--- src/rtl/universal_shift_register.sv ---
// Universal shift register: logical/rotate/arithmetic shifts, parallel load,
// synchronous clear, clock enable, registered serial output and a shift
// counter that emits a one-cycle frame_done pulse every WIDTH shifts.
module universal_shift_register #(
    parameter int              WIDTH       = 8,
    parameter logic [WIDTH-1:0] RESET_VALUE = {WIDTH{1'b0}},
    parameter int              CNT_W       = $clog2(WIDTH)
) (
    input  logic             clk,
    input  logic             rst,
    input  logic             en,
    input  logic [2:0]       mode,
    input  logic             shift_in,
    input  logic [WIDTH-1:0] par_in,
    output logic [WIDTH-1:0] out,
    output logic             ser_out,
    output logic [CNT_W-1:0] shift_count,
    output logic             frame_done
);

    typedef enum logic [2:0] {
        MODE_HOLD  = 3'b000,
        MODE_SHL   = 3'b001,
        MODE_SHR   = 3'b010,
        MODE_ROL   = 3'b011,
        MODE_ROR   = 3'b100,
        MODE_ASR   = 3'b101,
        MODE_LOAD  = 3'b110,
        MODE_CLEAR = 3'b111
    } mode_t;

    // Count value at which the next shift completes a frame.
    localparam logic [CNT_W-1:0] LAST = CNT_W'(WIDTH - 1);

    mode_t            op;
    logic [WIDTH-1:0] next_out;
    logic             next_ser;
    logic             is_shift;  // op advances the frame counter
    logic             restart;   // op discards the frame in progress

    assign op = mode_t'(mode);

    // Decode the selected operation into next register/serial values.
    always_comb begin
        next_out = out;
        next_ser = ser_out;
        is_shift = 1'b0;
        restart  = 1'b0;
        case (op)
            MODE_HOLD: ;
            MODE_SHL: begin
                next_out = {out[WIDTH-2:0], shift_in};
                next_ser = out[WIDTH-1];
                is_shift = 1'b1;
            end
            MODE_SHR: begin
                next_out = {shift_in, out[WIDTH-1:1]};
                next_ser = out[0];
                is_shift = 1'b1;
            end
            MODE_ROL: begin
                next_out = {out[WIDTH-2:0], out[WIDTH-1]};
                next_ser = out[WIDTH-1];
                is_shift = 1'b1;
            end
            MODE_ROR: begin
                next_out = {out[0], out[WIDTH-1:1]};
                next_ser = out[0];
                is_shift = 1'b1;
            end
            MODE_ASR: begin
                next_out = {out[WIDTH-1], out[WIDTH-1:1]};
                next_ser = out[0];
                is_shift = 1'b1;
            end
            MODE_LOAD: begin
                next_out = par_in;
                next_ser = 1'b0;
                restart  = 1'b1;
            end
            MODE_CLEAR: begin
                next_out = RESET_VALUE;
                next_ser = 1'b0;
                restart  = 1'b1;
            end
            default: ;
        endcase
    end

    // Data register and serial output; both freeze while en is low.
    always_ff @(posedge clk or posedge rst) begin
        if (rst) begin
            out     <= RESET_VALUE;
            ser_out <= 1'b0;
        end else if (en) begin
            out     <= next_out;
            ser_out <= next_ser;
        end
    end

    // Frame counter; frame_done is high only after a wrapping shift edge.
    always_ff @(posedge clk or posedge rst) begin
        if (rst) begin
            shift_count <= '0;
            frame_done  <= 1'b0;
        end else begin
            frame_done <= 1'b0;
            if (en) begin
                if (restart) begin
                    shift_count <= '0;
                end else if (is_shift) begin
                    if (shift_count == LAST) begin
                        shift_count <= '0;
                        frame_done  <= 1'b1;
                    end else begin
                        shift_count <= shift_count + CNT_W'(1);
                    end
                end
            end
        end
    end

endmodule

--- config.mk ---
export PLATFORM = ihp-sg13g2
export DESIGN_NAME = universal_shift_register
export DESIGN_NICKNAME = d
export VERILOG_FILES = /design/src/rtl/universal_shift_register.sv
export SDC_FILE = /design/constraint.sdc
export NUM_CORES = 1
export LEC_CHECK = 0
export BUFFER_PORTS_ARGS = -buffer_cell sg13g2_buf_2
export CAP_MARGIN = 40
export CELL_PAD_IN_SITES_DETAIL_PLACEMENT = 2
export CELL_PAD_IN_SITES_GLOBAL_PLACEMENT = 2
export CORE_UTILIZATION = 28
export DETAILED_ROUTE_END_ITERATION = 7
export GPL_TIMING_DRIVEN = 0
export PLACE_DENSITY_LB_ADDON = 0.1
export SYNTH_ARGS = -nofsm -noshare
export SYNTH_HDL_FRONTEND = slang
export SYNTH_SLANG_ARGS = --single-unit
export TNS_END_PERCENT = 50
--- constraint.sdc ---
create_clock -name clk -period 1 [get_ports clk]
set_input_delay 0.2 -clock clk [delete_from_list [all_inputs] [get_ports clk]]
set_output_delay 0.2 -clock clk [all_outputs]
set_load 0.005 [all_outputs]
==> impl_results.md, run 1 <==
- Reg2reg setup slack: 0.22 ns
- Share of cells above drive strength 1: a little under a quarter
- Top cell type by total area after synthesis: dfrbpq_1
- Cell family with most CP delay: buffers and inverters
- Relative slew slack: 87.3%
- WS Path Type: in -> reg
- Max Fclk: between 1 and 1.5 GHz
- Dpl cell area: 0.00186 mm2
- Initial DRT Pass Iterations: 4
- GRT Total Usage: ~4.8%
- Crit-path cells: buf_16, buf_4, or2_1, o21ai_1, buf_8, buf_4, mux2_1
- Slew @ Worst Pin: 0.317 ns
- Synth unique cells: 20
- H-Tree Depth: 1
- Core area: ~0.0053 mm2
- Hold_sp: ser_out$_DFFE_PP0P_
- Mapped Cells: 115
- Fin. Hold Viols: 0
- Worst skew pair latency: 0.17 ns
- Area Growth Syn to Fin: 24.5%
- Worst path arrival time: 1.01 ns
- First-pass GRT wire length: 6440 um
- ANT nets after route: 0
- CP Max Fanout: 8
- Initial Util: about 30%
- Largest net degree at the start of global routing: 9
- Cell mode on critical path: buf_4
- CP Data Required Time: 1.06 ns
- PD cells: 732 mW/mm2
- Port-buffer cells: 25
- Max-capacitance violation count: 0
- Via Count: ~880
- Pins over their slew limit: 0
- Setup Skew: 0.000548 ns
- Area of the die: 0.0121 mm2
- Multi-input logic area: 722 um2
- Worst Reg2Reg Path Length in Cells: 4
- Vias in the first global route: 973
- Fin crit share: 94.6%
- Synth Register Bits: 13
- I/O pin cnt: 28
- GR Overflow Total: 0
- Syn nets: 130
- Initial antenna violation count: 0
- Final nets: 171
- Clock-pin slew on the worst setup and hold paths: 0.05 ns
- Seq/Total Area, Yosys: 40.5%
- Min Hold Slack: 0.304 ns
- Vias per cell: 5.68
- Drt drc: 0
- Post-DP HPWL: between 3000 and 4000 um
- Design area: 0.00196 mm2
- Syn avg cell area: about 14 um2
- Peak VDD IR: roughly 2200 uV
- Routability Congestion: 0.478
- Die W: 110 um
- Final Setup Violations: 0
- Unrepaired setup endpoints after global routing: false
- Total Wirelength: 4140 um
- Site Rows: 19
- Hold EP: ser_out$_DFFE_PP0P_
- Cell Area, Synth: 0.00157 mm2
- Max-fanout violation count: 0
- Place WS: -0.453 ns
- Setup TNS: 0 ns
- Slowest cell delay on critical path: 0.16 ns
- Tap cell count: 0
- Proportion of netlist area held by the largest area contributor: 40.5%
- WL/cell: 26.7 um
- Slowest-stage cell, CP: mux2_1
- Die Height: 110 um
- Worst flop-to-flop path startpoint: out[1]$_DFFE_PP0P_
- Root Buffer: buf_4
- Post-layout minimum cycle time: 0.946 ns
- Bufs on Longest Clock Path: 2
- Placed cells: 148
- Status: finished, final reports clean
- Total CTS buffers: 3
- FF/Latch Area: 637 um2
- Final Instance Count excl. Fillers: 155
- Synth area leaders: dfrbpq_1 (41%), o21ai_1 (9.8%), a22oi_1 (7.6%)
- FF-to-FF End: out[0]$_DFFE_PP0P_
- Setup WS post-layout: around 0.054 ns
- Total power: 1.43 mW
- Fin util: 36.6%
- CTS tree: done
- Worst min path class: reg -> reg
- CTS sink cnt: 13
- Worst hold stages: 2
- P_leak: 216 nW
- FILL cells: 389
- ANT cells: 0
- CP Launch Type: input port
- Starting DRT DRC Count: 45
- Yosys warning total: 1
- Buf/Inv on CP: 4
- Crit. End Element: register
Yosys cell counts:
master	instances
inv_1	19
o21ai_1	17
nand2_1	16
dfrbpq_1	13
a22oi_1	11
a21oi_1	8
nor2_1	7
buf_1	5
nor2b_1	4
nand2b_1	3
mux2_1	2
or2_1	2
buf_16	1
buf_2	1
buf_8	1
mux4_1	1
nand3_1	1
nand3b_1	1
nand4_1	1
xor2_1	1
sequential cells by signal (all words and copies together), names as in the netlist:
signal and flops:
shift_count 3, out 8, frame_done 1, ser_out 1
repair_timing:
action | CTS | global route
hold buffers | 0 | 0
resized for setup | 4 | 4
pin swaps | 1 | 1
setup endpoints to repair | 8 | 7
setup buffers | 2 | 1
kinds of logic after synthesis:
kind of cell | share of synthesized area, %
DFF | 40.5
buffers and inverters | 13.9
xor gates and xnor gates | 0.924
muxes | 4.74
and+or+nand+nor | 17.9
AOI/OAI and AO/OA | 22.0
how the worst max path moves through the flow:
stage,start,endpoint,slack [ns],depth (start not counted)
6_report,mode[2],out[0]$_DFFE_PP0P_,0.05,7
5_1_grt,mode[2],shift_count[1]$_DFFE_PP0P_,0.002,8
4_1_cts,en,shift_count[1]$_DFFE_PP0P_,0.004,7
3_5_place_dp,mode[2],out[0]$_DFFE_PP0P_,-0.45,7
3_3_place_gp,mode[1],out[4]$_DFFE_PP0P_,-0.1,6
2_1_floorplan,mode[2],out[0]$_DFFE_PP0P_,0.03,5
power breakdown:
| group | internal, mW | switching (mW) | total, mW |
|---|---|---|---|
| logic | 0.162 | 0.152 | 0.313 |
| clock network | 0.114 | 0.117 | 0.231 |
| registers | 0.819 | 0.0679 | 0.887 |
| total | 1.09 | 0.336 | 1.43 |
layout make-up:
type,count,share of cell area [%]
Multi-Input combinational cell,75,36.9
Sequential cell,13,32.6
Timing Repair Buffer,36,16.9
Buffer,8,5.84
Inverter,19,5.29
Clock buffer,3,2.23
Clock inverter,1,0.278
worst min-delay path: stages, from the launching register on:
cell      delay, ns
dfrbpq_1       0.19
inv_1          0.03
a22oi_1        0.05
cells in the final DEF (no fill, tap or decap), types with 2 or more instances in the layout:
cell type	instances
nand2_1	16
or2_1	2
buf_1	12
nor2_1	7
dfrbpq_1	13
nor2b_1	4
a22oi_1	11
a21oi_1	8
o21ai_1	17
buf_4	6
buf_2	27
mux2_1	2
nand2b_1	2
inv_1	20
per-layer routing:
metal   global-route usage (%)  wire length, um  vias up
Metal5                       0                0        -
Metal4                  0.0799               21        0
Metal3                    7.69             1860        6
Metal2                    12.1             2260      405
Metal1                       -                -      470
Note: power is estimated with default switching activity, not from simulation.
==> run 2: changes to the inputs <==
--- a/config.mk
+++ b/config.mk
@@ -9,7 +9,7 @@
 export CAP_MARGIN = 40
 export CELL_PAD_IN_SITES_DETAIL_PLACEMENT = 2
 export CELL_PAD_IN_SITES_GLOBAL_PLACEMENT = 2
-export CORE_UTILIZATION = 28
+export CORE_UTILIZATION = 34
 export DETAILED_ROUTE_END_ITERATION = 7
 export GPL_TIMING_DRIVEN = 0
 export PLACE_DENSITY_LB_ADDON = 0.1
==> constraint.sdc (replaced) <==
create_clock -name clk -period 1.12 [get_ports clk]
set_input_delay 0.224 -clock clk [delete_from_list [all_inputs] [get_ports clk]]
set_output_delay 0.224 -clock clk [all_outputs]
set_load 0.005 [all_outputs]
==> impl_results.md, run 2 (synthesis results as in run 1) <==
- Metal4 WL: 4 um
- I/O pin cnt: 28
- Relative slew slack: 90.6%
- Net switching fraction of the power: 24.6%
- Buf/Inv on CP: 4
- Sequential share of power: 64.1%
- Most frequent cells in the layout: buf_2 (33), inv_1 (20), o21ai_1 (17)
- CTS tree: done
- Worst path arrival time: about 1.1 ns
- Largest net degree at the start of global routing: 9
- Pins over their slew limit: 0
- Uppermost layer routed: Metal4
- Placed cells: between 100 and 150
- Routed wl Metal3: ~1800 um
- Initial antenna violation count: 0
- Post-DP HPWL: 3310 um
- Slowest-stage cell, CP: o21ai_1
- ANT cells: 0
- Internal power: 0.926 mW
- Peak VDD IR: 3540 uV
- Area of the die: 0.0106 mm2
- Vias per cell: 5.76
- Crit-path cells: buf_16, buf_2, or2_1, o21ai_1, buf_8, buf_4, mux2_1
- FILL cells: ~320
- Multi-input logic area: between 700 and 800 um2
- First-pass GRT wire length: 6720 um
- Worst min path class: reg -> reg
- Max FFs per register: 8
- Site Rows: 17
- Final Instance Count excl. Fillers: around 160
- Cell family with most CP delay: buffers and inverters
- Core area: about 0.0043 mm2
- GR Overflow Total: 0
- Most common cell after layout, fill and taps aside: buf_2
- Area Growth Syn to Fin: 22.5%
- Final nets: 171
- Die W: 103 um
- Bufs on Longest Clock Path: 2
- Drt drc: 0
- Status: finished, final reports clean
- Largest reg by FF count: out
- Max-capacitance violation count: 0
- Fin. Hold Viols: 0
- ANT nets after route: 0
- Unrepaired setup endpoints after global routing: false
- CP Data Required Time: 1.19 ns
- Setup Skew: roughly 0.00076 ns
- Port-buffer cells: 25
- Crit. End Element: register
- Initial DRT Pass Iterations: 4
- CTS sink cnt: 13
- PD cells: 638 mW/mm2
- NetSw: 0.302 mW
- Vias in the first global route: 984
- Max-fanout violation count: 0
- CP Launch Type: input port
- Wire length on Metal2: approximately 2300 um
- Fin util: 44.3%
- Share of cells above drive strength 1: between 20 and 25%
- Via Count: ~890
- Slowest cell delay on critical path: 0.17 ns
- Slew @ Worst Pin: 0.235 ns
- Post-layout minimum cycle time: 1.04 ns
- FF/Latch Area: approximately 640 um2
- WL/cell: around 27 um
- Final Setup Violations: 0
- Max Fclk: 0.962 GHz
- Fin crit share: 92.9%
- P_leak: 154 nW
- Total power: around 1.2 mW
- Total CTS buffers: 3
- Clock-pin slew on the worst setup and hold paths: 0.08 ns
- Initial Util: roughly 36%
- Gate power share: a little under a quarter
- H-Tree Depth: 1
- Worst skew pair latency: approximately 0.18 ns
- CP Max Fanout: 8
- Largest registers: out x8, shift_count x3
- Clk pwr share: 13.0%
- Routability Congestion: 0.496
- GRT Total Usage: 5.78%
- Starting DRT DRC Count: 11
- Root Buffer: buf_2
- WS Path Type: in -> reg
- Die Height: 103 um
- Tap cell count: 0
- Total Wirelength: 4130 um
-- run 2: cell count changes in the layout (fill, tap and decap cells not counted) --
cell and change:
buf_2 +6, buf_4 -5, buf_1 -1, nand2b_1 +1, nand2b_2 -1
-- run 2: power groups by stage --
stage               clock (mW)  sequential, mW  combinational, mW
finish                   0.160           0.787              0.281
global route             0.185           0.797              0.317
global placement             0           0.797              0.260
floorplan                    0           0.786              0.148
detailed placement           0           0.801              0.279
CTS                      0.166           0.788              0.282
-- run 2: repair_timing --
| item | CTS | global route |
|---|---|---|
| setup endpoints to repair | 9 | 9 |
| resized for setup | 1 | 4 |
| pin swaps | 2 | 1 |
| gates cloned | 0 | 0 |
| hold buffers | 0 | 0 |
| setup buffers | 2 | 1 |
-- run 2: worst paths after layout --
check | from | to | slack, ns | depth (start not counted)
setup / recovery | mode[2] | out[0]$_DFFE_PP0P_ | 0.08 | 7
hold / removal | ser_out$_DFFE_PP0P_ | ser_out$_DFFE_PP0P_ | 0.33 | 2
setup reg to reg | out[1]$_DFFE_PP0P_ | out[0]$_DFFE_PP0P_ | 0.36 | 4
hold reg to reg | ser_out$_DFFE_PP0P_ | ser_out$_DFFE_PP0P_ | 0.33 | 2
max in group asynchronous | rst | shift_count[1]$_DFFE_PP0P_ | 0.59 | 3
min in group asynchronous | rst | out[4]$_DFFE_PP0P_ | 0.43 | 3
-- run 2: through the flow --
| stage | hold slack [ns] | TNS, ns | worst slack [ns] | area [um2] |
|---|---|---|---|---|
| final | 0.328 | 0 | 0.0800 | 1930 |
| after CTS | 0.322 | 0 | 0.00348 | 1910 |
| after global routing | 0.352 | 0 | 0.00556 | 1930 |
| after floorplan | 0.281 | 0 | 0.130 | 1570 |
| after global placement | 0.289 | -0.0926 | -0.0201 | 1800 |
| after detailed placement | 0.302 | -2.82 | -0.354 | 1860 |
-- run 2: worst reg2reg max path, stage by stage, from the launching register on --
cell and delay [ns]:
dfrbpq_1 0.24, inv_1 0.06, o21ai_1 0.09, mux4_1 0.17, mux2_1 0.09
-- run 2: area by class of cell --
cell class | instances | area share [%]
Sequential cell | 13 | 33.1
Clock buffer | 3 | 1.41
Clock inverter | 1 | 0.283
Multi-Input combinational cell | 75 | 37.2
Inverter | 19 | 5.37
Timing Repair Buffer | 36 | 16.7
Buffer | 8 | 5.94
-- run 2: routing by layer --
| metal | global-route usage (%) | vias up |
|---|---|---|
| Metal4 | 0 | 0 |
| Metal1 | - | 468 |
| Metal2 | 14.8 | 423 |
| Metal5 | 0 | - |
| Metal3 | 9.07 | 2 |
==> run 3: changes to the inputs <==
--- a/config.mk
+++ b/config.mk
@@ -7,9 +7,9 @@
 export LEC_CHECK = 0
 export BUFFER_PORTS_ARGS = -buffer_cell sg13g2_buf_2
 export CAP_MARGIN = 40
-export CELL_PAD_IN_SITES_DETAIL_PLACEMENT = 2
-export CELL_PAD_IN_SITES_GLOBAL_PLACEMENT = 2
-export CORE_UTILIZATION = 34
+export CELL_PAD_IN_SITES_DETAIL_PLACEMENT = 0
+export CELL_PAD_IN_SITES_GLOBAL_PLACEMENT = 1
+export CORE_UTILIZATION = 35
 export DETAILED_ROUTE_END_ITERATION = 7
 export GPL_TIMING_DRIVEN = 0
 export PLACE_DENSITY_LB_ADDON = 0.1
==> impl_results.md, run 3 (synthesis results as in run 1) <==
- Status: finished, final reports clean
- ANT nets after route: 0
- Max-fanout violation count: 0
- Largest reg by FF count: out
- Fin crit share: slightly above 90%
- First-pass GRT wire length: approximately 5300 um
- Routability Congestion: 0.490
- CP Data Required Time: 1.19 ns
- CTS sink cnt: 13
- Worst skew pair latency: 0.17 ns
- Pins over their slew limit: 0
- Crit-path cells: buf_16, buf_2, or2_1, o21ai_1, buf_8, buf_2, mux2_1
- Via Count: 836
- Worst flop-to-flop path startpoint: out[1]$_DFFE_PP0P_
- Initial Util: 36.6%
- GRT Total Usage: 4.63%
- Worst path arrival time: about 1.1 ns
- Relative slew slack: 87.2%
- Cell family with most CP delay: buffers and inverters
- Vias in the first global route: 823
- Fin. Hold Viols: 0
- Slowest cell delay on critical path: approximately 0.18 ns
- Setup WS post-layout: 0.0834 ns
- Cell mode on critical path: buf_2
- Slowest-stage cell, CP: mux2_1
- Worst min path class: reg -> reg
- Drt drc: 0
- Place WS: -0.363 ns
- Vias per cell: between 5 and 6
- WL/cell: 22.3 um
- Post-layout minimum cycle time: about 1.0 ns
- FILL cells: 288
- Post-DP HPWL: around 2700 um
- Largest registers: out x8, shift_count x3
- Hold_sp: ser_out$_DFFE_PP0P_
- Total power: 1.20 mW
- Port-buffer cells: 25
- Final Setup Violations: 0
- Most frequent cells in the layout: buf_2 (32), inv_1 (20), o21ai_1 (17)
- Most common cell after layout, fill and taps aside: buf_2
- Min Hold Slack: 0.308 ns
- Tap cell count: 0
- WS Path Type: in -> reg
- Max Fclk: 0.965 GHz
- Area Growth Syn to Fin: 21.0%
- Share of cells above drive strength 1: 22.2%
- Total Wirelength: 3410 um
- CP Launch Point: mode[2]
- Starting DRT DRC Count: 30
- Largest net degree at the start of global routing: 9
- Setup Skew: 0.00370 ns
- Peak VDD IR: 3660 uV
- Design area: roughly 0.0019 mm2
- CTS tree: done
- Bufs on Longest Clock Path: 2
- Dpl cell area: 0.00186 mm2
- Root Buffer: buf_2
- CP Launch Type: input port
- Site Rows: 17
- Max FFs per register: 8
- Die W: 102 um
- Initial DRT Pass Iterations: 4
- CP Max Fanout: 8
- Crit. End Element: register
- PD cells: 633 mW/mm2
- Buf/Inv on CP: 4
- Clock-pin slew on the worst setup and hold paths: 0.08 ns
- Initial antenna violation count: 0
- ANT cells: 0
- Slew @ Worst Pin: 0.322 ns
- Die Height: just over 100 um
- Max-capacitance violation count: 0
- Core area: 0.00429 mm2
- P_leak: 155 nW
- I/O pin cnt: 28
- Area of the die: between 0.01 and 0.015 mm2
- Unrepaired setup endpoints after global routing: false
- H-Tree Depth: 1
- Total CTS buffers: 3
- Final nets: 169
- GR Overflow Total: 0
## run 3: cell types whose count changed in the layout (fill, tap and decap cells not counted)
cell | before | now
buf_2 | 33 | 32
buf_4 | 1 | 0
## run 3: repair_timing
item | in CTS | in global routing
gates resized for setup | 1 | 2
hold buffers | 0 | 0
setup buffers | 1 | 0
cloned | 0 | 0
hold endpoints to repair | 0 | 0
endpoints found under the setup margin | 8 | 2
pin swaps | 1 | 1
## run 3: worst min-delay path, cell delays in order (launching register included)
cell      delay, ns
dfrbpq_1       0.20
inv_1          0.03
a22oi_1        0.05
## run 3: final cells by class
| type | instances | area, um2 | area share (%) |
|---|---|---|---|
| multi-input cells | 75 | 717 | 37.7 |
| inverters | 19 | 103 | 5.44 |
| repair buffers | 34 | 298 | 15.6 |
| plain buffers | 8 | 114 | 6.01 |
| clock buffers | 3 | 27.2 | 1.43 |
| clock inverters | 1 | 5.44 | 0.286 |
| flip-flops and latches | 13 | 637 | 33.5 |
## run 3: metal layers
metal	track usage [%]	wire [um]
Metal2	11.1	1770
Metal5	0	11
Metal3	7.88	1590
Metal4	0	47
## run 3: stage by stage
| step | util [%] | TNS (ns) | std cells |
|---|---|---|---|
| 6_report | 44.4 | 0 | 153 |
| 5_1_grt | 44.4 | 0 | 153 |
| 4_1_cts | 44.3 | 0 | 153 |
| 3_5_place_dp | 43.3 | -2.54 | 148 |
| 3_3_place_gp | 41.9 | 0 | 140 |
| 2_1_floorplan | - | 0 | 115 |
## run 3: report_power, final
part	total (mW)	internal [mW]	switching, mW
Combinational	0.264	0.140	0.125
Sequential	0.784	0.726	0.0579
Clock	0.156	0.0568	0.0991
Total	1.20	0.923	0.282
## run 3: path summary, 6_finish.rpt
check	end	slack [ns]	depth (start not counted)
setup / recovery	out[0]$_DFFE_PP0P_	0.08	7
hold / removal	ser_out$_DFFE_PP0P_	0.31	2
setup reg to reg	out[0]$_DFFE_PP0P_	0.35	4
hold reg to reg	ser_out$_DFFE_PP0P_	0.31	2
max in group asynchronous	ser_out$_DFFE_PP0P_	0.59	3
min in group asynchronous	out[5]$_DFFE_PP0P_	0.42	3
